The PDK used here is IHP SG13G2 with a modified .lib file: the timing, capacitance and power values were changed, while the .lef, .gds and wire RC files are unchanged. All results below are for the modified .lib, and differ from what the original PDK gives.

$ cat src/rtl/if_pkg.sv
// Shared types and constants for the instruction-fetch front end.
// Latency: n/a (declarations only).
// Backpressure: n/a.
package if_pkg;

  localparam logic [31:0] INST_NOP = 32'h0000_0000;
  localparam int          PC_STEP  = 4;

  typedef struct packed {
    logic [31:0] pc;
    logic [31:0] inst;
  } fetch_entry_t;

  // Occupancy counters must hold the value DEPTH itself, hence the extra bit.
  function automatic int cnt_w(input int depth);
    return $clog2(depth) + 1;
  endfunction

endpackage

$ cat src/rtl/inst_fetch_unit_if.sv
// Bundle of the fetch unit's control, memory and decode-side signals.
// Latency: n/a (wiring only).
// Backpressure: imem_req_ready stalls requests, inst_ready stalls decode hand-off.
interface inst_fetch_unit_if #(
  parameter int ADDR_W  = 32,
  parameter int INST_W  = 32,
  parameter int IMEM_AW = 11
);
  logic               fetch_en;
  logic               redirect_valid;
  logic [ADDR_W-1:0]  redirect_pc;
  logic               imem_req_valid;
  logic               imem_req_ready;
  logic [IMEM_AW-1:0] imem_addr;
  logic               imem_rsp_valid;
  logic [INST_W-1:0]  imem_rsp_data;
  logic               inst_valid;
  logic               inst_ready;
  logic [INST_W-1:0]  inst;
  logic [ADDR_W-1:0]  inst_pc;
  logic               misalign_err;

  modport master (
    input  fetch_en, redirect_valid, redirect_pc,
    input  imem_req_ready, imem_rsp_valid, imem_rsp_data, inst_ready,
    output imem_req_valid, imem_addr, inst_valid, inst, inst_pc, misalign_err
  );

  modport slave (
    output fetch_en, redirect_valid, redirect_pc,
    output imem_req_ready, imem_rsp_valid, imem_rsp_data, inst_ready,
    input  imem_req_valid, imem_addr, inst_valid, inst, inst_pc, misalign_err
  );
endinterface

$ cat src/rtl/fetch_fifo.sv
// Synchronous FIFO of fetched {pc, inst} entries; flush beats push/pop.
// Latency: a push is visible at the head on the following cycle.
// Backpressure: none internally; the caller must not push when full.
module fetch_fifo
  import if_pkg::*;
#(
  parameter int  DEPTH   = 4,
  parameter type entry_t = fetch_entry_t
) (
  input  logic                     clk,
  input  logic                     rst,
  input  logic                     push,
  input  entry_t                   push_dat,
  input  logic                     pop,
  input  logic                     flush,
  output entry_t                   head,
  output logic [cnt_w(DEPTH)-1:0]  count,
  output logic                     empty,
  output logic                     full
);
  localparam int CW = cnt_w(DEPTH);
  localparam int PW = $clog2(DEPTH);

  entry_t          mem [DEPTH];
  logic [PW-1:0]   wr_ptr;
  logic [PW-1:0]   rd_ptr;

  // Storage needs no reset: occupancy alone decides what is valid.
  always_ff @(posedge clk) begin
    if (push && !flush && !full) mem[wr_ptr] <= push_dat;
  end

  // Pointers and occupancy; DEPTH is a power of two so pointers wrap freely.
  always_ff @(posedge clk) begin
    if (rst || flush) begin
      wr_ptr <= '0;
      rd_ptr <= '0;
      count  <= '0;
    end else begin
      if (push) wr_ptr <= wr_ptr + PW'(1);
      if (pop)  rd_ptr <= rd_ptr + PW'(1);
      count <= count + CW'(push) - CW'(pop);
    end
  end

  assign head  = mem[rd_ptr];
  assign empty = (count == '0);
  assign full  = (count == CW'(DEPTH));
endmodule

$ cat src/rtl/inst_fetch_unit.sv
// Instruction fetch: owns the PC, issues in-order word requests, buffers {pc, inst} for decode.
// Latency: response in cycle N reaches inst_valid in cycle N+1 at the earliest (no bypass).
// Backpressure: requests stop once in-flight plus buffered reaches DEPTH; decode stalls via inst_ready.
module inst_fetch_unit
  import if_pkg::*;
#(
  parameter int              ADDR_W   = 32,
  parameter int              INST_W   = 32,
  parameter int              IMEM_AW  = 11,
  parameter int              DEPTH    = 4,
  parameter logic [31:0]     RESET_PC = 32'h0000_0000
) (
  input  logic               clk,
  input  logic               rst,
  inst_fetch_unit_if.master  bus
);
  localparam int              CW      = cnt_w(DEPTH);
  localparam logic [CW:0]     CREDITS = (CW+1)'(DEPTH);
  localparam logic [ADDR_W-1:0] STEP  = ADDR_W'(PC_STEP);

  typedef struct packed {
    logic [ADDR_W-1:0] pc;
    logic [INST_W-1:0] inst;
  } entry_t;

  logic [ADDR_W-1:0] pc_q;
  logic [ADDR_W-1:0] rsp_pc_q;
  logic [CW-1:0]     inflight;
  logic [CW-1:0]     drop_cnt;
  logic [CW-1:0]     count;
  logic              empty;
  logic              full;
  logic              misalign_q;
  entry_t            head;
  entry_t            push_dat;
  logic              redirect;
  logic              dropping;
  logic              req_valid;
  logic              req_fire;
  logic              push;
  logic              pop;
  logic [ADDR_W-1:0] target_pc;

  assign redirect  = bus.redirect_valid;
  assign dropping  = (drop_cnt != '0);
  assign target_pc = {bus.redirect_pc[ADDR_W-1:2], 2'b00};

  // Credit check covers both in-flight and buffered words, so the buffer can never overflow.
  assign req_valid = !rst && bus.fetch_en && !redirect &&
                     (({1'b0, inflight} + {1'b0, count}) < CREDITS);
  assign req_fire  = req_valid && bus.imem_req_ready;

  // Responses during a redirect or while stale ones remain are discarded.
  assign push          = bus.imem_rsp_valid && !dropping && !redirect;
  assign push_dat.pc   = rsp_pc_q;
  assign push_dat.inst = bus.imem_rsp_data;

  assign bus.inst_valid     = !rst && !empty && !redirect;
  assign pop                = bus.inst_valid && bus.inst_ready;
  assign bus.inst           = (rst || empty) ? INST_W'(INST_NOP) : head.inst;
  assign bus.inst_pc        = (rst || empty) ? '0 : head.pc;
  assign bus.imem_req_valid = req_valid;
  assign bus.imem_addr      = pc_q[IMEM_AW+1:2];
  assign bus.misalign_err   = misalign_q;

  fetch_fifo #(
    .DEPTH   (DEPTH),
    .entry_t (entry_t)
  ) u_fifo (
    .clk      (clk),
    .rst      (rst),
    .push     (push),
    .push_dat (push_dat),
    .pop      (pop),
    .flush    (redirect),
    .head     (head),
    .count    (count),
    .empty    (empty),
    .full     (full)
  );

  // PC, response tracking and stale-response accounting; redirect re-arms drop_cnt.
  always_ff @(posedge clk) begin
    if (rst) begin
      pc_q       <= ADDR_W'(RESET_PC);
      rsp_pc_q   <= ADDR_W'(RESET_PC);
      inflight   <= '0;
      drop_cnt   <= '0;
      misalign_q <= 1'b0;
    end else begin
      inflight <= inflight + CW'(req_fire) - CW'(bus.imem_rsp_valid);
      if (redirect) begin
        pc_q     <= target_pc;
        rsp_pc_q <= target_pc;
        drop_cnt <= inflight - CW'(bus.imem_rsp_valid);
        if (bus.redirect_pc[1:0] != 2'b00) misalign_q <= 1'b1;
      end else begin
        if (req_fire) pc_q     <= pc_q + STEP;
        if (push)     rsp_pc_q <= rsp_pc_q + STEP;
        if (bus.imem_rsp_valid && dropping) drop_cnt <= drop_cnt - CW'(1);
      end
    end
  end

  // A push into a full buffer would mean the credit check is broken.
  assert property (@(posedge clk) disable iff (rst) !(full && push && !pop));
endmodule

$ cat src/flat_wrapper.sv
// flat-port wrapper written by rule: the top's interface ports become plain ports
module inst_fetch_unit_flat import if_pkg::*;
#(
  parameter int              ADDR_W   = 32,
  parameter int              INST_W   = 32,
  parameter int              IMEM_AW  = 11,
  parameter int              DEPTH    = 4,
  parameter logic [31:0]     RESET_PC = 32'h0000_0000
)
  (clk, rst, bus_fetch_en, bus_redirect_valid, bus_redirect_pc, bus_imem_req_ready, bus_imem_rsp_valid, bus_imem_rsp_data, bus_inst_ready, bus_imem_req_valid, bus_imem_addr, bus_inst_valid, bus_inst, bus_inst_pc, bus_misalign_err);
  inst_fetch_unit_if #(.ADDR_W(ADDR_W), .INST_W(INST_W), .IMEM_AW(IMEM_AW)) bus_i ();
  input  logic clk;
  input  logic rst;
  input wire logic [$bits(bus_i.fetch_en)-1:0] bus_fetch_en;
  input wire logic [$bits(bus_i.redirect_valid)-1:0] bus_redirect_valid;
  input wire logic [$bits(bus_i.redirect_pc)-1:0] bus_redirect_pc;
  input wire logic [$bits(bus_i.imem_req_ready)-1:0] bus_imem_req_ready;
  input wire logic [$bits(bus_i.imem_rsp_valid)-1:0] bus_imem_rsp_valid;
  input wire logic [$bits(bus_i.imem_rsp_data)-1:0] bus_imem_rsp_data;
  input wire logic [$bits(bus_i.inst_ready)-1:0] bus_inst_ready;
  output wire logic [$bits(bus_i.imem_req_valid)-1:0] bus_imem_req_valid;
  output wire logic [$bits(bus_i.imem_addr)-1:0] bus_imem_addr;
  output wire logic [$bits(bus_i.inst_valid)-1:0] bus_inst_valid;
  output wire logic [$bits(bus_i.inst)-1:0] bus_inst;
  output wire logic [$bits(bus_i.inst_pc)-1:0] bus_inst_pc;
  output wire logic [$bits(bus_i.misalign_err)-1:0] bus_misalign_err;
  assign bus_i.fetch_en = bus_fetch_en;
  assign bus_i.redirect_valid = bus_redirect_valid;
  assign bus_i.redirect_pc = bus_redirect_pc;
  assign bus_i.imem_req_ready = bus_imem_req_ready;
  assign bus_i.imem_rsp_valid = bus_imem_rsp_valid;
  assign bus_i.imem_rsp_data = bus_imem_rsp_data;
  assign bus_i.inst_ready = bus_inst_ready;
  assign bus_imem_req_valid = bus_i.imem_req_valid;
  assign bus_imem_addr = bus_i.imem_addr;
  assign bus_inst_valid = bus_i.inst_valid;
  assign bus_inst = bus_i.inst;
  assign bus_inst_pc = bus_i.inst_pc;
  assign bus_misalign_err = bus_i.misalign_err;
  inst_fetch_unit #(.ADDR_W(ADDR_W), .INST_W(INST_W), .IMEM_AW(IMEM_AW), .DEPTH(DEPTH), .RESET_PC(RESET_PC)) u_core (.clk(clk), .rst(rst), .bus(bus_i));
endmodule
$ cat config.mk
export PLATFORM = ihp-sg13g2
export DESIGN_NAME = inst_fetch_unit_flat
export DESIGN_NICKNAME = d
export VERILOG_FILES = /design/src/rtl/if_pkg.sv /design/src/rtl/inst_fetch_unit_if.sv /design/src/rtl/fetch_fifo.sv /design/src/rtl/inst_fetch_unit.sv /design/src/flat_wrapper.sv
export SDC_FILE = /design/constraint.sdc
export NUM_CORES = 1
export LEC_CHECK = 0
export ABC_AREA = 1
export BUFFER_PORTS_ARGS = -buffer_cell sg13g2_buf_2
export CAP_MARGIN = 15
export CORE_ASPECT_RATIO = 1.5
export CORE_MARGIN = 22
export CORE_UTILIZATION = 50
export DETAILED_ROUTE_END_ITERATION = 10
export LIB_FILES = /design/modified/sg13g2_stdcell_typ_1p20V_25C.lib
export PLACE_DENSITY = 0.7
export SYNTH_ARGS = -nofsm -noshare
export SYNTH_HDL_FRONTEND = slang
export SYNTH_SLANG_ARGS = --single-unit
$ cat constraint.sdc
create_clock -name clk -period 3.33 [get_ports clk]
set_input_delay 0.333 -clock clk [delete_from_list [all_inputs] [get_ports clk]]
set_output_delay 0.333 -clock clk [all_outputs]
set_load 0.03 [all_outputs]
$ cat ihp-sg13g2_excerpts/config.mk
# From ihp-sg13g2/config.mk (excerpt)
# The design's config.mk overrides what is set with ?=.
export DONT_USE_CELLS += \
sg13g2_lgcp_1 \
sg13g2_sighold \
sg13g2_slgcp_1 \
sg13g2_dfrbp_2
export IO_PLACER_V ?= Metal2
export IO_PLACER_H ?= Metal3
export CORE_MARGIN ?= 17.5
export PLACE_DENSITY ?= 0.65
export MIN_ROUTING_LAYER    ?= Metal2
export MAX_ROUTING_LAYER    ?= Metal5
$ cat ihp-sg13g2_excerpts/tech.lef
# From ihp-sg13g2/lef/sg13g2_tech.lef (excerpt)
LAYER Metal2
  TYPE ROUTING ;
  DIRECTION VERTICAL ;
  PITCH 0.48 ;
  WIDTH 0.20 ;
END Metal2
LAYER Metal3
  TYPE ROUTING ;
  DIRECTION HORIZONTAL ;
  PITCH 0.42 ;
  WIDTH 0.20 ;
END Metal3
LAYER Metal4
  TYPE ROUTING ;
  DIRECTION VERTICAL ;
  PITCH 0.48 ;
  WIDTH 0.20 ;
END Metal4
LAYER Metal5
  TYPE ROUTING ;
  DIRECTION HORIZONTAL ;
  PITCH 0.42 ;
  WIDTH 0.20 ;
END Metal5
# From ihp-sg13g2/lef/sg13g2_stdcell.lef (excerpt)
SITE CoreSite
  CLASS CORE ;
  SIZE 0.48 BY 3.78 ;
END CoreSite
$ cat ihp-sg13g2_excerpts/setRC.tcl
# From ihp-sg13g2/setRC.tcl (excerpt)
# kohm/um and pF/um, for estimates until the routed wires are extracted.
set_layer_rc -layer Metal2 -resistance 2.53519E-03 -capacitance 1.69121E-04
set_layer_rc -layer Metal3 -resistance 1.54329E-03 -capacitance 1.82832E-04
set_layer_rc -layer Metal4 -resistance 6.31424E-04 -capacitance 1.66454E-04
set_layer_rc -layer Metal5 -resistance 6.84051E-04 -capacitance 8.57431E-05
set_wire_rc -signal -resistance 2.07259E-03 -capacitance 1.73072E-04
set_wire_rc -clock -resistance 2.48603E-03 -capacitance 1.44812E-04
$ cat ihp-sg13g2_excerpts/modified/cells.lib
/* modified .lib (not the original values) */
/* An excerpt, not the whole library; the values are the modified ones that the flow read. It holds,
   for a selection of cell families, the type with the most total area after synthesis of run 1. It
   also covers part of the worst setup path after layout of run 1. Some of that path's arcs have
   their delay table, with only the index points near the path's slews and loads. Of an arc's
   conditions, only those that set its delay on the path are kept. The other tables are samples, cut
   to their first index points. Everything else is left out. */
/* /design/modified/sg13g2_stdcell_typ_1p20V_25C.lib (modified) */
library (sg13g2_stdcell_typ_1p20V_25C) {
  delay_model : table_lookup;
  capacitive_load_unit (1,pf);
  leakage_power_unit : "1pW";
  time_unit : "1ns";
  voltage_unit : "1V";
  nom_voltage : 1.2;
  power_lut_template (POWER_7x7ds1) {
    variable_1 : input_transition_time;
    variable_2 : total_output_net_capacitance;
  }
  lu_table_template (TIMING_DELAY_7x7ds1) {
    variable_1 : input_net_transition;
    variable_2 : total_output_net_capacitance;
  }
  power_lut_template (passive_POWER_7x1ds1) {
    variable_1 : input_transition_time;
  }
  cell (sg13g2_a21oi_1) {
    area : 9.072;
    cell_leakage_power : 317.101;
    pin (Y) {
      direction : "output";
      function : "!((A1*A2)+B1)";
      timing () {
        related_pin : "A1";
        timing_sense : negative_unate;
        timing_type : combinational;
        cell_rise (TIMING_DELAY_7x7ds1) {
          index_1 ("0.0186, 0.0966");
          index_2 ("0.001, 0.0234");
          values ( \
            "0.0455029, 0.173342", \
            "0.0704684, 0.204827" \
          );
        }
      }
      internal_power () {
        related_pin : "B1";
        rise_power (POWER_7x7ds1) {
          index_1 ("0.0186, 0.0966, 0.174");
          index_2 ("0.001, 0.0234");
          values ( \
            "0.00178587, 0.00214219", \
            "0.00173854, 0.00194401", \
            "0.00186117, 0.00188305" \
          );
        }
      }
    }
    pin (A1) {
      direction : "input";
      capacitance : 0.00271253;
    }
    pin (A2) {
      direction : "input";
      capacitance : 0.00274454;
    }
    pin (B1) {
      direction : "input";
      capacitance : 0.00259046;
    }
  }
  cell (sg13g2_and2_1) {
    area : 9.072;
    cell_leakage_power : 282.101;
    pin (X) {
      direction : "output";
      function : "(A*B)";
      timing () {
        related_pin : "A";
        timing_sense : positive_unate;
        timing_type : combinational;
        cell_rise (TIMING_DELAY_7x7ds1) {
          index_1 ("0.0186, 0.0966");
          index_2 ("0.001, 0.0234");
          values ( \
            "0.0649715, 0.13238", \
            "0.0965175, 0.16488" \
          );
        }
      }
    }
    pin (A) {
      direction : "input";
      capacitance : 0.00246628;
    }
    pin (B) {
      direction : "input";
      capacitance : 0.00246004;
    }
  }
  cell (sg13g2_buf_1) {
    area : 7.2576;
    cell_leakage_power : 225.047;
    pin (X) {
      direction : "output";
      function : "A";
    }
    pin (A) {
      direction : "input";
      capacitance : 0.00205968;
    }
  }
  cell (sg13g2_buf_2) {
    area : 9.072;
    pin (X) {
      direction : "output";
      function : "A";
      timing () {
        related_pin : "A";
        timing_sense : positive_unate;
        timing_type : combinational;
        cell_rise (TIMING_DELAY_7x7ds1) {
          index_1 ("0.0186, 0.0966");
          index_2 ("0.001, 0.0468");
          values ( \
            "0.0639179, 0.14387", \
            "0.1066, 0.187784" \
          );
        }
      }
    }
    pin (A) {
      direction : "input";
      capacitance : 0.00238353;
    }
  }
  cell (sg13g2_dfrbpq_1) {
    area : 48.9888;
    cell_leakage_power : 1061.87;
    pin (Q) {
      direction : "output";
      function : "IQ";
      timing () {
        related_pin : "CLK";
        timing_sense : non_unate;
        timing_type : rising_edge;
        cell_fall (TIMING_DELAY_7x7ds1) {
          index_1 ("0.0186, 0.0966, 0.174");
          index_2 ("0.0234, 0.039");
          values ( \
            "0.144291, 0.168174", \
            "0.170329, 0.194306", \
            "0.187754, 0.211705" \
          );
        }
      }
    }
    pin (CLK) {
      direction : "input";
      capacitance : 0.00268659;
      internal_power () {
        rise_power (passive_POWER_7x1ds1) {
          index_1 ("0.0186, 0.0966, 0.174");
          values ( \
            "0.0124829, 0.0120464, 0.0120762" \
          );
        }
      }
    }
    pin (D) {
      direction : "input";
      capacitance : 0.00137703;
    }
    pin (RESET_B) {
      direction : "input";
      capacitance : 0.00493406;
    }
    ff (IQ,IQN) {
      clear : "RESET_B'";
      clocked_on : "CLK";
      next_state : "D";
    }
  }
  cell (sg13g2_inv_1) {
    area : 5.4432;
    cell_leakage_power : 165.698;
    pin (Y) {
      direction : "output";
      function : "!(A)";
      timing () {
        related_pin : "A";
        timing_sense : negative_unate;
        timing_type : combinational;
        cell_fall (TIMING_DELAY_7x7ds1) {
          index_1 ("0.0186, 0.0966, 0.174, 0.3294");
          index_2 ("0.001, 0.0234");
          values ( \
            "0.0165036, 0.059883", \
            "0.0329379, 0.0978155", \
            "0.0418376, 0.126073", \
            "0.0530935, 0.168357" \
          );
        }
      }
    }
    pin (A) {
      direction : "input";
      capacitance : 0.00306817;
    }
  }
  cell (sg13g2_mux2_1) {
    area : 18.144;
    cell_leakage_power : 623.238;
    pin (X) {
      direction : "output";
      function : "(!S*A0)+(S*A1)";
      timing () {
        related_pin : "A0";
        timing_sense : positive_unate;
        timing_type : combinational;
        cell_rise (TIMING_DELAY_7x7ds1) {
          index_1 ("0.0186, 0.0966, 0.174");
          index_2 ("0.001, 0.0234");
          values ( \
            "0.0816506, 0.154637", \
            "0.118354, 0.191684", \
            "0.14333, 0.217583" \
          );
        }
      }
    }
    pin (A0) {
      direction : "input";
      capacitance : 0.00233566;
    }
    pin (A1) {
      direction : "input";
      capacitance : 0.00242307;
    }
    pin (S) {
      direction : "input";
      capacitance : 0.00424226;
    }
  }
  cell (sg13g2_nand2_1) {
    area : 7.2576;
    cell_leakage_power : 122.681;
    pin (Y) {
      direction : "output";
      function : "!(A*B)";
    }
    pin (A) {
      direction : "input";
      capacitance : 0.00303023;
    }
    pin (B) {
      direction : "input";
      capacitance : 0.00312703;
    }
  }
  cell (sg13g2_nand2b_1) {
    area : 9.072;
    pin (Y) {
      direction : "output";
      function : "!(!A_N*B)";
      timing () {
        related_pin : "B";
        timing_sense : negative_unate;
        timing_type : combinational;
        cell_fall (TIMING_DELAY_7x7ds1) {
          index_1 ("0.0186, 0.0966, 0.174");
          index_2 ("0.001, 0.0234");
          values ( \
            "0.0363412, 0.127206", \
            "0.0587223, 0.161247", \
            "0.0724089, 0.190878" \
          );
        }
      }
    }
    pin (A_N) {
      direction : "input";
      capacitance : 0.00235429;
    }
    pin (B) {
      direction : "input";
      capacitance : 0.00317664;
    }
  }
  cell (sg13g2_nor2_1) {
    area : 7.2576;
    cell_leakage_power : 114.434;
    pin (Y) {
      direction : "output";
      function : "!(A+B)";
      timing () {
        related_pin : "B";
        timing_sense : negative_unate;
        timing_type : combinational;
        cell_rise (TIMING_DELAY_7x7ds1) {
          index_1 ("0.0186, 0.0966, 0.174");
          index_2 ("0.001, 0.0234");
          values ( \
            "0.0393425, 0.186351", \
            "0.0647333, 0.225539", \
            "0.0784484, 0.262458" \
          );
        }
      }
    }
    pin (A) {
      direction : "input";
      capacitance : 0.00322312;
    }
    pin (B) {
      direction : "input";
      capacitance : 0.0030942;
    }
  }
  cell (sg13g2_nor3_1) {
    area : 9.072;
    pin (Y) {
      direction : "output";
      function : "!(A+B+C)";
      timing () {
        related_pin : "C";
        timing_sense : negative_unate;
        timing_type : combinational;
        cell_rise (TIMING_DELAY_7x7ds1) {
          index_1 ("0.0186, 0.0966");
          index_2 ("0.0234, 0.039, 0.0648");
          values ( \
            "0.284052, 0.435694, 0.686065", \
            "0.316705, 0.468942, 0.72" \
          );
        }
      }
    }
    pin (A) {
      direction : "input";
      capacitance : 0.00319164;
    }
    pin (B) {
      direction : "input";
      capacitance : 0.0032036;
    }
    pin (C) {
      direction : "input";
      capacitance : 0.00307269;
    }
  }
  cell (sg13g2_o21ai_1) {
    area : 9.072;
    cell_leakage_power : 291.272;
    pin (Y) {
      direction : "output";
      function : "!((A1+A2)*B1)";
      timing () {
        related_pin : "B1";
        timing_sense : negative_unate;
        timing_type : combinational;
        when : "(!A1 * A2)";
        cell_rise (TIMING_DELAY_7x7ds1) {
          index_1 ("0.0186, 0.0966, 0.174");
          index_2 ("0.001, 0.0234");
          values ( \
            "0.0225417, 0.0893222", \
            "0.0429931, 0.12664", \
            "0.0537606, 0.157767" \
          );
        }
      }
      internal_power () {
        related_pin : "B1";
        rise_power (POWER_7x7ds1) {
          index_1 ("0.0186, 0.0966");
          index_2 ("0.001, 0.0234");
          values ( \
            "0.00189875, 0.00247455", \
            "0.0017268, 0.00220992" \
          );
        }
      }
    }
    pin (A1) {
      direction : "input";
      capacitance : 0.00374242;
    }
    pin (A2) {
      direction : "input";
      capacitance : 0.00370807;
    }
    pin (B1) {
      direction : "input";
      capacitance : 0.00356269;
    }
  }
  cell (sg13g2_or4_1) {
    area : 14.5152;
    cell_leakage_power : 198.574;
    pin (X) {
      direction : "output";
      function : "(A+B+C+D)";
      timing () {
        related_pin : "A";
        timing_sense : positive_unate;
        timing_type : combinational;
        cell_rise (TIMING_DELAY_7x7ds1) {
          index_1 ("0.0186, 0.0966");
          index_2 ("0.001, 0.0234");
          values ( \
            "0.0439075, 0.0891742", \
            "0.0719095, 0.117077" \
          );
        }
      }
    }
    pin (A) {
      direction : "input";
      capacitance : 0.00315718;
    }
    pin (B) {
      direction : "input";
      capacitance : 0.00304652;
    }
    pin (C) {
      direction : "input";
      capacitance : 0.00300656;
    }
    pin (D) {
      direction : "input";
      capacitance : 0.00290639;
    }
  }
  cell (sg13g2_tiehi) {
    area : 7.2576;
    cell_leakage_power : 140.52;
    pin (L_HI) {
      direction : "output";
      function : "1";
    }
  }
  cell (sg13g2_xnor2_1) {
    area : 14.5152;
    cell_leakage_power : 301.889;
    pin (Y) {
      direction : "output";
      function : "!(A^B)";
      timing () {
        related_pin : "A";
        timing_sense : non_unate;
        timing_type : combinational;
        cell_rise (TIMING_DELAY_7x7ds1) {
          index_1 ("0.0186, 0.0966");
          index_2 ("0.001, 0.0234");
          values ( \
            "0.0456927, 0.156589", \
            "0.0688278, 0.18361" \
          );
        }
      }
    }
    pin (A) {
      direction : "input";
      capacitance : 0.00584666;
    }
    pin (B) {
      direction : "input";
      capacitance : 0.00529184;
    }
  }
}
Results with the modified .lib:
## After elaboration in Yosys (flattened, before gate mapping)

Memories as Yosys holds them, arrays and structs flattened. A register that Yosys moved wholly into a read port is not among the register bits.
Index checks and enable logic that the tools add are counted.

| word-level totals | value |
|---|---|
| bits in registers | 78 |
| RAM bits | 256 |
| bits of input ports | 71 |
| output and inout bits | 78 |
| logic and storage cells | 63 |
| memories | 1 |

| cells by class | value |
|---|---|
| add/sub/neg operators | 11 |
| magnitude comparators | 1 |
| eq/ne operators | 1 |
| mux-type cells | 12 |
| reductions and logical operators | 27 |

Memories:

| memory | depth | width | rd ports | clocked after Yosys merged registers in | wr ports | line | text |
|---|---|---|---|---|---|---|---|
| u_core.u_fifo.mem | 4 | 64 | 1 | 1 | 1 | fetch_fifo.sv:24 | `entry_t mem [DEPTH];` |

Operator list:

| cell | number |
|---|---|
| $mux 32 | 6 |
| $add 32x3->32 const B | 2 |
| $logic_and 1x1->1 | 12 |
| $sub 3x1->3 | 3 |
| $reduce_bool 2->1 | 4 |
| $add 3x1->3 | 2 |
| $mux 3 | 2 |
| $logic_not 1->1 | 5 |
| $add 2x1->2 const B | 2 |
| $add 3x3->4 | 1 |
| $lt 4x3->1 const B | 1 |
| $mux 2 | 2 |
| $eq 3x3->1 const B | 1 |
| $logic_not 3->1 | 1 |
| $reduce_bool 3->1 | 1 |
| $sub 3x1->3 const B | 1 |
| $logic_or 1x1->1 | 2 |
| $mux 1 | 2 |
| $reduce_and 2->1 | 1 |
| $reduce_or 2->1 | 1 |

## Depth between registers and ports, before layout

Gate-level depths: netlist of run 1.

| depth | value |
|---|---|
| depth after elaboration | 8 |
| mapped depth | 17 |
| mapped depth without buffers | 15 |

## By module

Synthesis of run 1 repeated with hierarchy kept, for this count alone.

| unflattened totals | value |
|---|---|
| cells, all modules | 1,803 |
| area, all modules | 30,245.3 sq um |

By module, submodules not included:

| module | times used | cells an instance | area each (sq um) | sequential area each (sq um) |
|---|---|---|---|---|
| fetch_fifo | 1 | 1,312 | 24,159.9 | 12,982.0 |
| inst_fetch_unit | 1 | 491 | 6,085.3 | 2,351.5 |

## Worst setup path before layout of run 1

OpenSTA, ideal clock, no wires.

| path | value |
|---|---|
| kind | input port to flip-flop |
| start | input bus_redirect_valid |
| end | register u_core.pc_q[12] |
| data arrival time | 1,807 ps |
| required time | 3,243 ps |
| slack | 1,436 ps |
| stages | 10 |
| cells stage by stage | buf_2 -> nor2_2 -> inv_1 -> nor3_1 -> nand2_1 -> inv_1 -> nor2_1 -> buf_1 -> a221oi_1 -> nor2_1 |

| between the ends | value |
|---|---|
| word-level cells in the longest chain between the ends | 5 |

Ends and longest elaborated chain:

| element | line | text |
|---|---|---|
| start: declaration | flat_wrapper.sv:15 | `input wire logic [$bits(bus_i.redirect_valid)-1:0] bus_redirect_valid;` |
| $logic_not 1->1 | inst_fetch_unit.sv:49 | `assign req_valid = !rst && bus.fetch_en && !redirect &&` |
| $logic_and 1x1->1 (2 in a row) | inst_fetch_unit.sv:49 |  |
| net bus_imem_req_valid | flat_wrapper.sv:21 | `output wire logic [$bits(bus_i.imem_req_valid)-1:0] bus_imem_req_valid;` |
| $logic_and 1x1->1 | inst_fetch_unit.sv:51 | `assign req_fire = req_valid && bus.imem_req_ready;` |
| $reduce_bool 2->1 (no line) | -- |  |
| end signal: assignment | inst_fetch_unit.sv:85 | `pc_q <= ADDR_W'(RESET_PC);` |
| end signal: assignment | inst_fetch_unit.sv:93 | `pc_q <= target_pc;` |
| end signal: assignment | inst_fetch_unit.sv:98 | `if (req_fire) pc_q <= pc_q + STEP;` |
| end: declaration | inst_fetch_unit.sv:26 | `logic [ADDR_W-1:0] pc_q;` |

The timed path passes the listed nets, and every way through them passes these cells.
A chain may end at the register's enable or synchronous reset.

## Worst setup path in the final report of run 1

| path | value |
|---|---|
| start | register u_core.drop_cnt[0] |
| end | memory u_core.u_fifo.mem[1][1] (netlist bit) |

| between the ends | value |
|---|---|
| word-level cells in the longest chain between the ends | 8 |

Ends and longest elaborated chain:

| element | line | text |
|---|---|---|
| start: declaration | inst_fetch_unit.sv:29 | `logic [CW-1:0] drop_cnt;` |
| start signal: assignment | inst_fetch_unit.sv:95 | `drop_cnt <= inflight - CW'(bus.imem_rsp_valid);` |
| start signal: assignment | inst_fetch_unit.sv:100 | `if (bus.imem_rsp_valid && dropping) drop_cnt <= drop_cnt - CW'(1);` |
| $reduce_bool 3->1 | inst_fetch_unit.sv:45 | `assign dropping = (drop_cnt != '0);` |
| $logic_not 1->1 | inst_fetch_unit.sv:54 | `assign push = bus.imem_rsp_valid && !dropping && !redirect;` |
| $logic_and 1x1->1 (2 in a row) | inst_fetch_unit.sv:54 |  |
| $logic_and 1x1->1 (2 in a row) | fetch_fifo.sv:30 | `if (push && !flush && !full) mem[wr_ptr] <= push_dat;` |
| $mux 1 | fetch_fifo.sv:30 |  |
| $mux 1 (not written as such) | fetch_fifo.sv:30 |  |
| end: declaration | fetch_fifo.sv:24 |  |

Every way passes these cells.

## The excerpt's cells in the synthesized netlist of run 1

Instances and area:

| library cell | number | area of all instances (sq um) |
|---|---|---|
| dfrbpq_1 | 305 | 14,941.6 |
| o21ai_1 | 355 | 3,220.6 |
| a21oi_1 | 305 | 2,767.0 |
| nand2_1 | 269 | 1,952.3 |
| inv_1 | 242 | 1,317.3 |
| buf_1 | 121 | 878.2 |
| nor2_1 | 83 | 602.4 |
| xnor2_1 | 10 | 145.2 |
| or4_1 | 8 | 116.1 |
| buf_2 | 7 | 63.5 |
| nor3_1 | 5 | 45.4 |
| mux2_1 | 2 | 36.3 |
| nand2b_1 | 4 | 36.3 |
| and2_1 | 2 | 18.1 |
| tiehi | 1 | 7.3 |
| types not in the excerpt (16) | 68 | 780.0 |
| total | 1,787 | 26,927.3 |

## Cell delays on the worst setup path of the routed design of run 1

Loads are pin plus wire capacitance. Wire resistance can move a delay away from a plain table lookup.

| start of the path | value |
|---|---|
| kind | flip-flop to flip-flop |
| clock arrival at the launching flip-flop | 0.2965 ns |

Arc by arc:

| library cell | pins | edge in and out | input wire delay (ns) | input slew (ns) | load capacitance (pF) | arc delay (ns) | output arrival (ns) |
|---|---|---|---|---|---|---|---|
| dfrbpq_1 | CLK->Q | rise->fall | 0.0000 | 0.0268 | 0.0252 | 0.1494 | 0.4459 |
| nor2_1 | A->Y | fall->rise | 0.0007 | 0.0575 | 0.0053 | 0.0883 | 0.5350 |
| nand2b_1 | B->Y | rise->fall | 0.0000 | 0.0702 | 0.0125 | 0.1015 | 0.6365 |
| nor2_1 | B->Y | fall->rise | 0.0001 | 0.0831 | 0.0181 | 0.1811 | 0.8178 |
| inv_1 | A->Y | rise->fall | 0.0002 | 0.1865 | 0.0204 | 0.1176 | 0.9356 |
| nor2_2 | B->Y | fall->rise | 0.0002 | 0.0930 | 0.0148 | 0.1113 | 1.0471 |
| inv_1 | A->Y | rise->fall | 0.0001 | 0.0953 | 0.0205 | 0.0886 | 1.1358 |
| nor3_1 | C->Y | fall->rise | 0.0002 | 0.0718 | 0.0639 | 0.6996 | 1.8356 |
| buf_4 | A->X | rise->rise | 0.0014 | 0.8953 | 0.0367 | 0.3726 | 2.2097 |
| buf_2 | A->X | rise->rise | 0.0003 | 0.0932 | 0.0336 | 0.1621 | 2.3721 |
| nand2_1 | A->Y | rise->fall | 0.0006 | 0.0895 | 0.0044 | 0.0650 | 2.4377 |
| o21ai_1 | B1->Y | fall->rise | 0.0000 | 0.0466 | 0.0023 | 0.0342 | 2.4720 |

| at the end point | value |
|---|---|
| data arrival time | 2.4720 ns |
| required time | 3.5423 ns |
| slack | 1.0703 ns |

Results with the modified .lib:
==> results of run 1 <==
==> cell usage after synthesis, types with 4 or more instances <==
cell type  number  area share
nand3_1        27      0.0091
inv_1         242       0.049
buf_2           7      0.0024
buf_1         121       0.033
xnor2_1        10      0.0054
nand2_1       269       0.073
nand2b_1        4      0.0013
dfrbpq_1      305        0.55
nand3b_1        5      0.0024
a22oi_1         5      0.0020
or4_1           8      0.0043
xor2_1          6      0.0032
a221oi_1        6      0.0032
o21ai_1       355        0.12
nor2_2          4      0.0016
a21oi_1       305        0.10
nor3_1          5      0.0017
nor2_1         83       0.022
==> metrics by stage <==
step / worst slack, ns / hold WS [ns]
floorplan: 1.44 / 0.199
global placement: 0.917 / 0.207
detailed placement: 0.887 / 0.209
CTS: 1.01 / 0.168
global route: 0.753 / 0.161
finish: 1.07 / 0.212
==> how the worst max path moves through the flow <==
stage,start,endpoint,depth (start not counted)
after floorplan,bus_redirect_valid,u_core.pc_q[12]$_SDFFE_PP0P_,10
after global placement,bus_imem_rsp_valid,u_core.u_fifo.mem[1][1]$_DFFE_PP_,11
after detailed placement,bus_imem_rsp_valid,u_core.u_fifo.mem[1][20]$_DFFE_PP_,11
after CTS,u_core.drop_cnt[0]$_SDFFE_PP0P_,u_core.u_fifo.mem[1][1]$_DFFE_PP_,11
after global routing,u_core.drop_cnt[0]$_SDFFE_PP0P_,u_core.u_fifo.mem[1][26]$_DFFE_PP_,11
final,u_core.drop_cnt[0]$_SDFFE_PP0P_,u_core.u_fifo.mem[1][1]$_DFFE_PP_,11
==> power by group through the flow <==
| stage | Clock (mW) | Combinational (mW) | Sequential (mW) |
|---|---|---|---|
| after floorplan | 0 | 0.734 | 7.01 |
| after global placement | 0 | 0.936 | 7.06 |
| after detailed placement | 0 | 0.968 | 7.08 |
| after CTS | 3.46 | 0.981 | 7.04 |
| after global routing | 3.58 | 1.14 | 7.09 |
| final | 3.43 | 0.987 | 7.03 |
==> cell usage in the layout (no fill, tap or decap), drive strengths merged <==
master  netlist  layout
a21o          2       2
a21oi       305     305
a221oi        6       6
a22oi         5       5
and2          2       2
and3          1       1
buf         132     368
dfrbpq      305     305
inv         242     243
mux2          2       2
nand2       270     270
nand2b        4       4
nand3        27      27
nand3b        5       5
nand4         1       1
nor2         87      87
nor2b         1       1
nor3          5       5
nor4          2       2
o21ai       355     355
or3           2       2
or4           8       8
tiehi         1     305
tielo         1       2
xnor2        10      10
xor2          6       6
==> flip-flops by register name, summed over array words and instances (netlist names), named ones only <==
| register | flops |
|---|---|
| u_core.drop_cnt | 3 |
| u_core.u_fifo.count | 3 |
| u_core.u_fifo.wr_ptr | 2 |
| u_core.bus.misalign_err | 1 |
| u_core.rsp_pc_q | 30 |
| u_core.u_fifo.mem | 248 |
| u_core.u_fifo.rd_ptr | 2 |
| u_core.inflight | 3 |
| u_core.pc_q | 11 |
==> layout make-up <==
type,count,share of cell area
flip-flops and latches,305,0.452
multi-input cells,1106,0.292
repair buffers,318,0.0805
clock buffers,50,0.0686
tie cells,307,0.0674
inverters,242,0.0398
clock inverters,1,0.000165
==> cells by family (layout without fill, tap and decap cells) <==
group	Yosys count	after routing	share of synthesized area
AOI/OAI and AO/OA	673	673	0.229
and+or+nand+nor	415	415	0.119
buffers and inverters	374	611	0.0867
DFF	305	305	0.555
xor gates and xnor gates	16	16	0.00862
other	2	307	0.000539
muxes	2	2	0.00135
==> layer usage <==
metal | GRT usage | up-vias
Metal5 | 0 | -
Metal3 | 0.139 | 267
Metal2 | 0.239 | 5795
Metal1 | - | 6882
Metal4 | 0.000515 | 0
==> critical path, cell delays in order (launching register included) <==
cell,delay [ns]
dfrbpq_1,0.15
nor2_1,0.09
nand2b_1,0.10
nor2_1,0.18
inv_1,0.12
nor2_2,0.11
inv_1,0.09
nor3_1,0.70
buf_4,0.37
buf_2,0.16
nand2_1,0.06
o21ai_1,0.03
==> metrics.md, run 1 <==
| Metric | Value |
|---|---|
| Leakage | `3410 nW` |
| I/O pin count | `149` |
| Max rail drop VDD | `4.79 mV` |
| Antenna viol nets, final | `0` |
| Metal4 wire len | `1610 um` |
| H-Tree Depth | `3` |
| R2R setup slack | `1.07 ns` |
| Final Instance Count excl. Fillers | `2329` |
| Syn Area/Cell | `15.1 um2` |
| Sink Count | `305` |
| Routed wire length | `53300 um` |
| First-pass GRT wire length | `83800 um` |
| Hpwl dp | `42000 um` |
| Share of post-route cells with drive strength above 1 | `0.0940` |
| Highest routed layer | `Metal4` |
| Initial antenna violation count | `0` |
| Slew Viols, Final | `0` |
| Post-synth top flop | `dfrbpq_1` |
| CTS buffer count | `48` |
| Clock Path Buffers | `3` |
| Gate count after technology mapping | `1787` |
| Number of I/O port buffers | `146` |
| Sequential fraction of the synthesis area | `0.555` |
| Starting DRT DRC Count | `605` |
| # Taps | `0` |
| RR Endpoint | `u_core.u_fifo.mem[1][1]$_DFFE_PP_` |
| Global placement routability congestion | `0.547` |
| Design area | `0.0331 mm2` |
| Multi-input logic area | `0.00964 mm2` |
| WL Metal2 | `29100 um` |
| Final total power | `11.5 mW` |
| Vias in the first global route | `12.8k` |
| PD cells | `346 mW/mm2` |
| Comb pwr share | `0.086` |
| Initial Util | `0.502` |
| Crit path max fanout | `8` |
| Vias per cell | `5.56` |
| Net Sw Frac | `0.161` |
| Max-slew headroom | `0.643` |
| Max cap viols | `0` |
| FF-to-FF path depth | `11` |
| Worst skew pair latency | `0.30 ns` |
| CTS tree | `built` |
| P_sw | `1.84 mW` |
| CTS Hold Bufs | `0` |
| Minimum clock period | `2.26 ns` |
| Int Pwr | `9.61 mW` |
| Final hold vios | `0` |
| Clock transition at path regs | `0.03 ns` |
| WP data arrival | `2.47 ns` |
| Core area | `0.0536 mm2` |
| Fmax achieved | `443 MHz` |
| Register bit total from synthesis | `305` |
| Die X | `233 um` |
| Worst-margin pin slew | `0.895 ns` |
| Sequential standard cell area | `0.0149 mm2` |
| ANT cells | `0` |
| # rows | `75` |
| Layout Nets | `2399` |
| Routed WL per cell | `22.9 um` |
| Area after DPL | `0.0308 mm2` |
| Min-delay src | `bus_imem_rsp_data[15]` |
| WS Path Type | `register to register` |
| Routed vias | `12.9k` |
| Skew final | `0.00676 ns` |
| # DRC | `0` |
| Die Y-Extent | `328 um` |
| Total gr overflow | `0` |
| Area grow syn2layout | `22.8%` |
| Worst Hold End | `u_core.u_fifo.mem[1][15]$_DFFE_PP_` |
| Setup TNS | `0 ns` |
| Setup bufs post-CTS | `0` |
| Final Util | `0.617` |
| GRT Total Usage | `0.0920` |
| Ys Warns | `1` |
| Largest net degree at the start of global routing | `9` |
| Hold Crit Depth | `3` |
| Fin crit share | `0.679` |
| RSZ-0062 raised after global routing | `no` |
| Min-delay worst type | `input pin to register` |
| WL Metal3 | `22700 um` |
| Post-CTS sizing | `0` |
| Die area | `0.0766 mm2` |
| Final setup vio count | `0` |
| Nature of the critical path startpoint | `register` |
| Max-fanout violation count | `0` |
| Sequential share of power | `0.614` |
| # fillers | `2860` |
| Synth cell types | `31` |
| Critical Path RT | `3.54 ns` |
| Drt first pass iters | `5` |
| Placed insts | `2278` |
| Clk root buf | `buf_16` |
| Clock power frac | `0.300` |
| Reg2reg start | `u_core.drop_cnt[0]$_SDFFE_PP0P_` |
| CP endpoint kind | `register` |
| Status | `complete, no violations` |
| Syn Std Cell Area | `0.0269 mm2` |
Power figures use the tool's default switching activity.
==> run 2, diff against run 1 <==
--- a/config.mk
+++ b/config.mk
@@ -5,7 +5,7 @@
 export SDC_FILE = /design/constraint.sdc
 export NUM_CORES = 1
 export LEC_CHECK = 0
-export ABC_AREA = 1
+export ABC_AREA = 0
 export BUFFER_PORTS_ARGS = -buffer_cell sg13g2_buf_2
 export CAP_MARGIN = 15
 export CORE_ASPECT_RATIO = 1.5
@@ -13,7 +13,7 @@
 export CORE_UTILIZATION = 50
 export DETAILED_ROUTE_END_ITERATION = 10
 export LIB_FILES = /design/modified/sg13g2_stdcell_typ_1p20V_25C.lib
-export PLACE_DENSITY = 0.7
+export PLACE_DENSITY = 0.73
 export SYNTH_ARGS = -nofsm -noshare
 export SYNTH_HDL_FRONTEND = slang
 export SYNTH_SLANG_ARGS = --single-unit
==> constraint.sdc (replaced) <==
create_clock -name clk -period 2.05 [get_ports clk]
set_input_delay 0.205 -clock clk [delete_from_list [all_inputs] [get_ports clk]]
set_output_delay 0.205 -clock clk [all_outputs]
set_load 0.03 [all_outputs]
Results with the modified .lib:
==> run 2 against run 1 <==
Compared with the run above: via count down 29%; sequential power is 51% higher; clock skew decreased by 0.00082 ns; register-to-register slack got worse by 0.55 ns; clock power is 63% higher; synthesized area rose by 2.0%; worst setup slack worse by 0.85 ns; utilization is 1.8 points lower; non-clock buffer count down 50; design area fell by 1.9%; hold slack got worse by 0.13 ns; critical endpoint is now bus_inst[3].
==> metrics.md, run 2 <==
| Metric | Value |
|---|---|
| Post-synth top flop | `dfrbpq_1` |
| Min-delay worst type | `input pin to register` |
| Crit path max fanout | `8 (unchanged)` |
| Register bit total from synthesis | `305 (unchanged)` |
| WS Path Type | `register to primary output` |
| # rows | `75 (unchanged)` |
| PD cells | `537 mW/mm2 (+55%)` |
| ANT cells | `0 (unchanged)` |
| CTS tree | `built` |
| Clock transition at path regs | `0.03 ns (about the same)` |
| Nature of the critical path startpoint | `register` |
| Yosys top cell area share | `0.544 (-0.0109)` |
| Die Y-Extent | `331 um (+0.86%)` |
| CP endpoint kind | `primary output` |
| Sequential fraction of the synthesis area | `0.544 (-0.0109)` |
| Ys Warns | `1 (unchanged)` |
| Gate count after technology mapping | `1113 (-38%)` |
| Synth area leaders | `dfrbpq_1 54%, mux2_1 17%, mux4_1 8.6%` |
| Skew final | `0.00593 ns (-0.000824 ns)` |
| Drt first pass iters | `4 (-1)` |
| Routed vias | `9246 (-29%)` |
| Metal4 wire len | `568 um (-65%)` |
| Syn Std Cell Area | `0.0275 mm2 (+2.0%)` |
| Worst hold-check slack | `0.0840 ns (-0.128 ns)` |
| Critical Path RT | `1.85 ns (-1.69 ns)` |
| Multi-input logic area | `0.0106 mm2 (+10%)` |
| Minimum clock period | `1.83 ns` |
| Final hold vios | `0 (unchanged)` |
| First-pass GRT wire length | `73100 um (-13%)` |
| GRT Total Usage | `0.0808 (-0.0111)` |
| Routed WL per cell | `29.4 um (+29%)` |
| Most frequent cells in the layout | `305 x dfrbpq_1, 305 x tiehi, 257 x mux2_1` |
| Global placement routability congestion | `0.516 (-5.7%)` |
| Max-slew headroom | `0.821 (+0.178)` |
| Synth cell types | `35 (+13%)` |
| Largest Register | `u_core.u_fifo.mem` |
| # Taps | `0 (unchanged)` |
| Syn Area/Cell | `24.7 um2 (+64%)` |
| CTS buffer count | `48 (unchanged)` |
| Die area | `0.0779 mm2 (+1.7%)` |
| RSZ-0062 raised after global routing | `no` |
| Clk root buf | `buf_16` |
| Core area | `0.0542 mm2 (+1.0%)` |
| Final setup vio count | `0 (unchanged)` |
| WP data arrival | `1.62 ns (-0.85 ns)` |
| CTS Hold Bufs | `0 (unchanged)` |
| Sequential standard cell area | `0.0149 mm2 (unchanged)` |
| Antenna viol nets, final | `0 (unchanged)` |
| Number of I/O port buffers | `146 (unchanged)` |
| Worst path cell trace | `nor3_1 > nor2_1 > buf_8 > buf_1 > buf_1 > and2_1 > buf_2` |
| Status | `complete, no violations` |
| WL Metal2 | `26500 um (-8.6%)` |
| Leakage | `3720 nW (+9.3%)` |
| Setup bufs post-CTS | `0 (unchanged)` |
| Layout Nets | `1688 (-30%)` |
| Clock Path Buffers | `3 (unchanged)` |
| Max-fanout violation count | `0 (unchanged)` |
| Worst-margin pin slew | `0.450 ns (-0.446 ns)` |
| Max stage delay cell, worst path | `nor3_1` |
| # fillers | `2624 (-8.3%)` |
| Share of post-route cells with drive strength above 1 | `0.145 (+0.0506)` |
| Slew Viols, Final | `0 (unchanged)` |
| Slowest stage delay, CP | `0.27 ns (-0.43 ns)` |
| Setup TNS | `0 ns (unchanged)` |
| Hpwl dp | `36400 um (-13%)` |
| Area grow syn2layout | `18.1%` |
| CP dominant cell by count | `buf_1` |
| Starting DRT DRC Count | `333 (-45%)` |
| Post-CTS sizing | `0 (unchanged)` |
| Most frequent cell after synthesis | `dfrbpq_1` |
| H-Tree Depth | `3 (unchanged)` |
| Cell accounting for the most synthesized area | `dfrbpq_1` |
| Largest net degree at the start of global routing | `9 (unchanged)` |
| Die X | `235 um (+0.81%)` |
| FF-to-FF path depth | `5 (-6)` |
| I/O pin count | `149 (unchanged)` |
| Max cap viols | `0 (unchanged)` |
| Most frequent cells after synthesis | `305 x dfrbpq_1, 257 x mux2_1, 80 x and2_1` |
| Vias in the first global route | `10.2k (-20%)` |
| Vias per cell | `5.71 (+2.8%)` |
| Max rail drop VDD | `11.3 mV (+140%)` |
| Sink Count | `305 (unchanged)` |
| Fin crit share | `0.892` |
| Routed wire length | `47600 um (-11%)` |
| # DRC | `0 (unchanged)` |
| Hold Crit Depth | `3 (unchanged)` |
| WL Metal3 | `20500 um (-9.6%)` |
| Max FFs per register | `248 (unchanged)` |
| Total gr overflow | `0 (unchanged)` |
| Initial antenna violation count | `0 (unchanged)` |
| Fmax achieved | `547 MHz` |
| Worst skew pair latency | `0.30 ns (about the same)` |
| Largest regs | `u_core.u_fifo.mem x248, u_core.rsp_pc_q x30, u_core.pc_q x11` |
| Initial Util | `0.507 (+0.00490)` |
==> run 2: cell types whose count changed in the layout (fill, tap and decap cells not counted), sizes merged, moves of 14 or more <==
cell | previous run | this run
a21oi | 305 | 49
and2 | 2 | 80
and4 | 0 | 17
buf | 368 | 318
inv | 243 | 14
mux2 | 2 | 257
mux4 | 0 | 62
nand2 | 270 | 22
nand4 | 1 | 15
nor2 | 87 | 24
o21ai | 355 | 26
==> run 2: path summary, 6_finish.rpt <==
check | slack (ns) | startpoint | to
max | 0.22 | u_core.u_fifo.count[0]$_SDFF_PP0_ | bus_inst[3]
min | 0.08 | bus_redirect_pc[20] | u_core.rsp_pc_q[20]$_SDFFE_PP0P_
max reg2reg | 0.52 | u_core.rsp_pc_q[6]$_SDFFE_PP0P_ | u_core.rsp_pc_q[30]$_SDFFE_PP0P_
min reg2reg | 0.23 | u_core.bus.misalign_err$_SDFFE_PP0P_ | u_core.bus.misalign_err$_SDFFE_PP0P_
==> run 2: critical path, delay by kind of cell, from the launching register on <==
kind	cells	cell delay, ns
buffers and inverters	4	0.64
DFF	1	0.17
and+or+nand+nor	3	0.51
==> run 2: cells by family after synthesis <==
logic type                share of synthesized area
DFF                                           0.544
buffers and inverters                        0.0694
muxes                                         0.256
and+or+nand+nor                              0.0848
AOI/OAI and AO/OA                            0.0291
other                                      0.000528
xor gates and xnor gates                     0.0164
==> run 2: power breakdown <==
group	switching (mW)	internal, mW	total (mW)
Clock	1.69	3.90	5.59
Combinational	0.509	0.710	1.22
Sequential	0.296	10.3	10.6
==> run 2: cell type report <==
cell class | count | share of cell area
clock buffers | 50 | 0.0699
clock inverters | 1 | 0.000168
inverters | 13 | 0.00218
multi-input cells | 674 | 0.327
flip-flops and latches | 305 | 0.461
tie cells | 307 | 0.0687
repair buffers | 268 | 0.0715
==> run 2: per-stage QoR <==
stage / utilization / cell area [um2] / setup WS (ns) / power (mW) / instances
after global routing: 0.599 / 32400 / 0.00786 / 17.9 / 1618
after floorplan: - / 29700 / 0.723 / 11.5 / 1418
after global placement: 0.557 / 30200 / 0.381 / 11.9 / 1567
final: 0.599 / 32400 / 0.221 / 17.4 / 1618
after CTS: 0.599 / 32400 / 0.127 / 17.5 / 1618
after detailed placement: 0.557 / 30200 / 0.353 / 11.9 / 1567
==> run 2: per-layer routing <==
metal / global-route usage / vias to the layer above / part of all wire
Metal2: 0.208 / 4164 / 0.56
Metal5: 0 / - / 0
Metal1: - / 5003 / -
Metal4: 0.000282 / 0 / 0.012
Metal3: 0.124 / 79 / 0.43
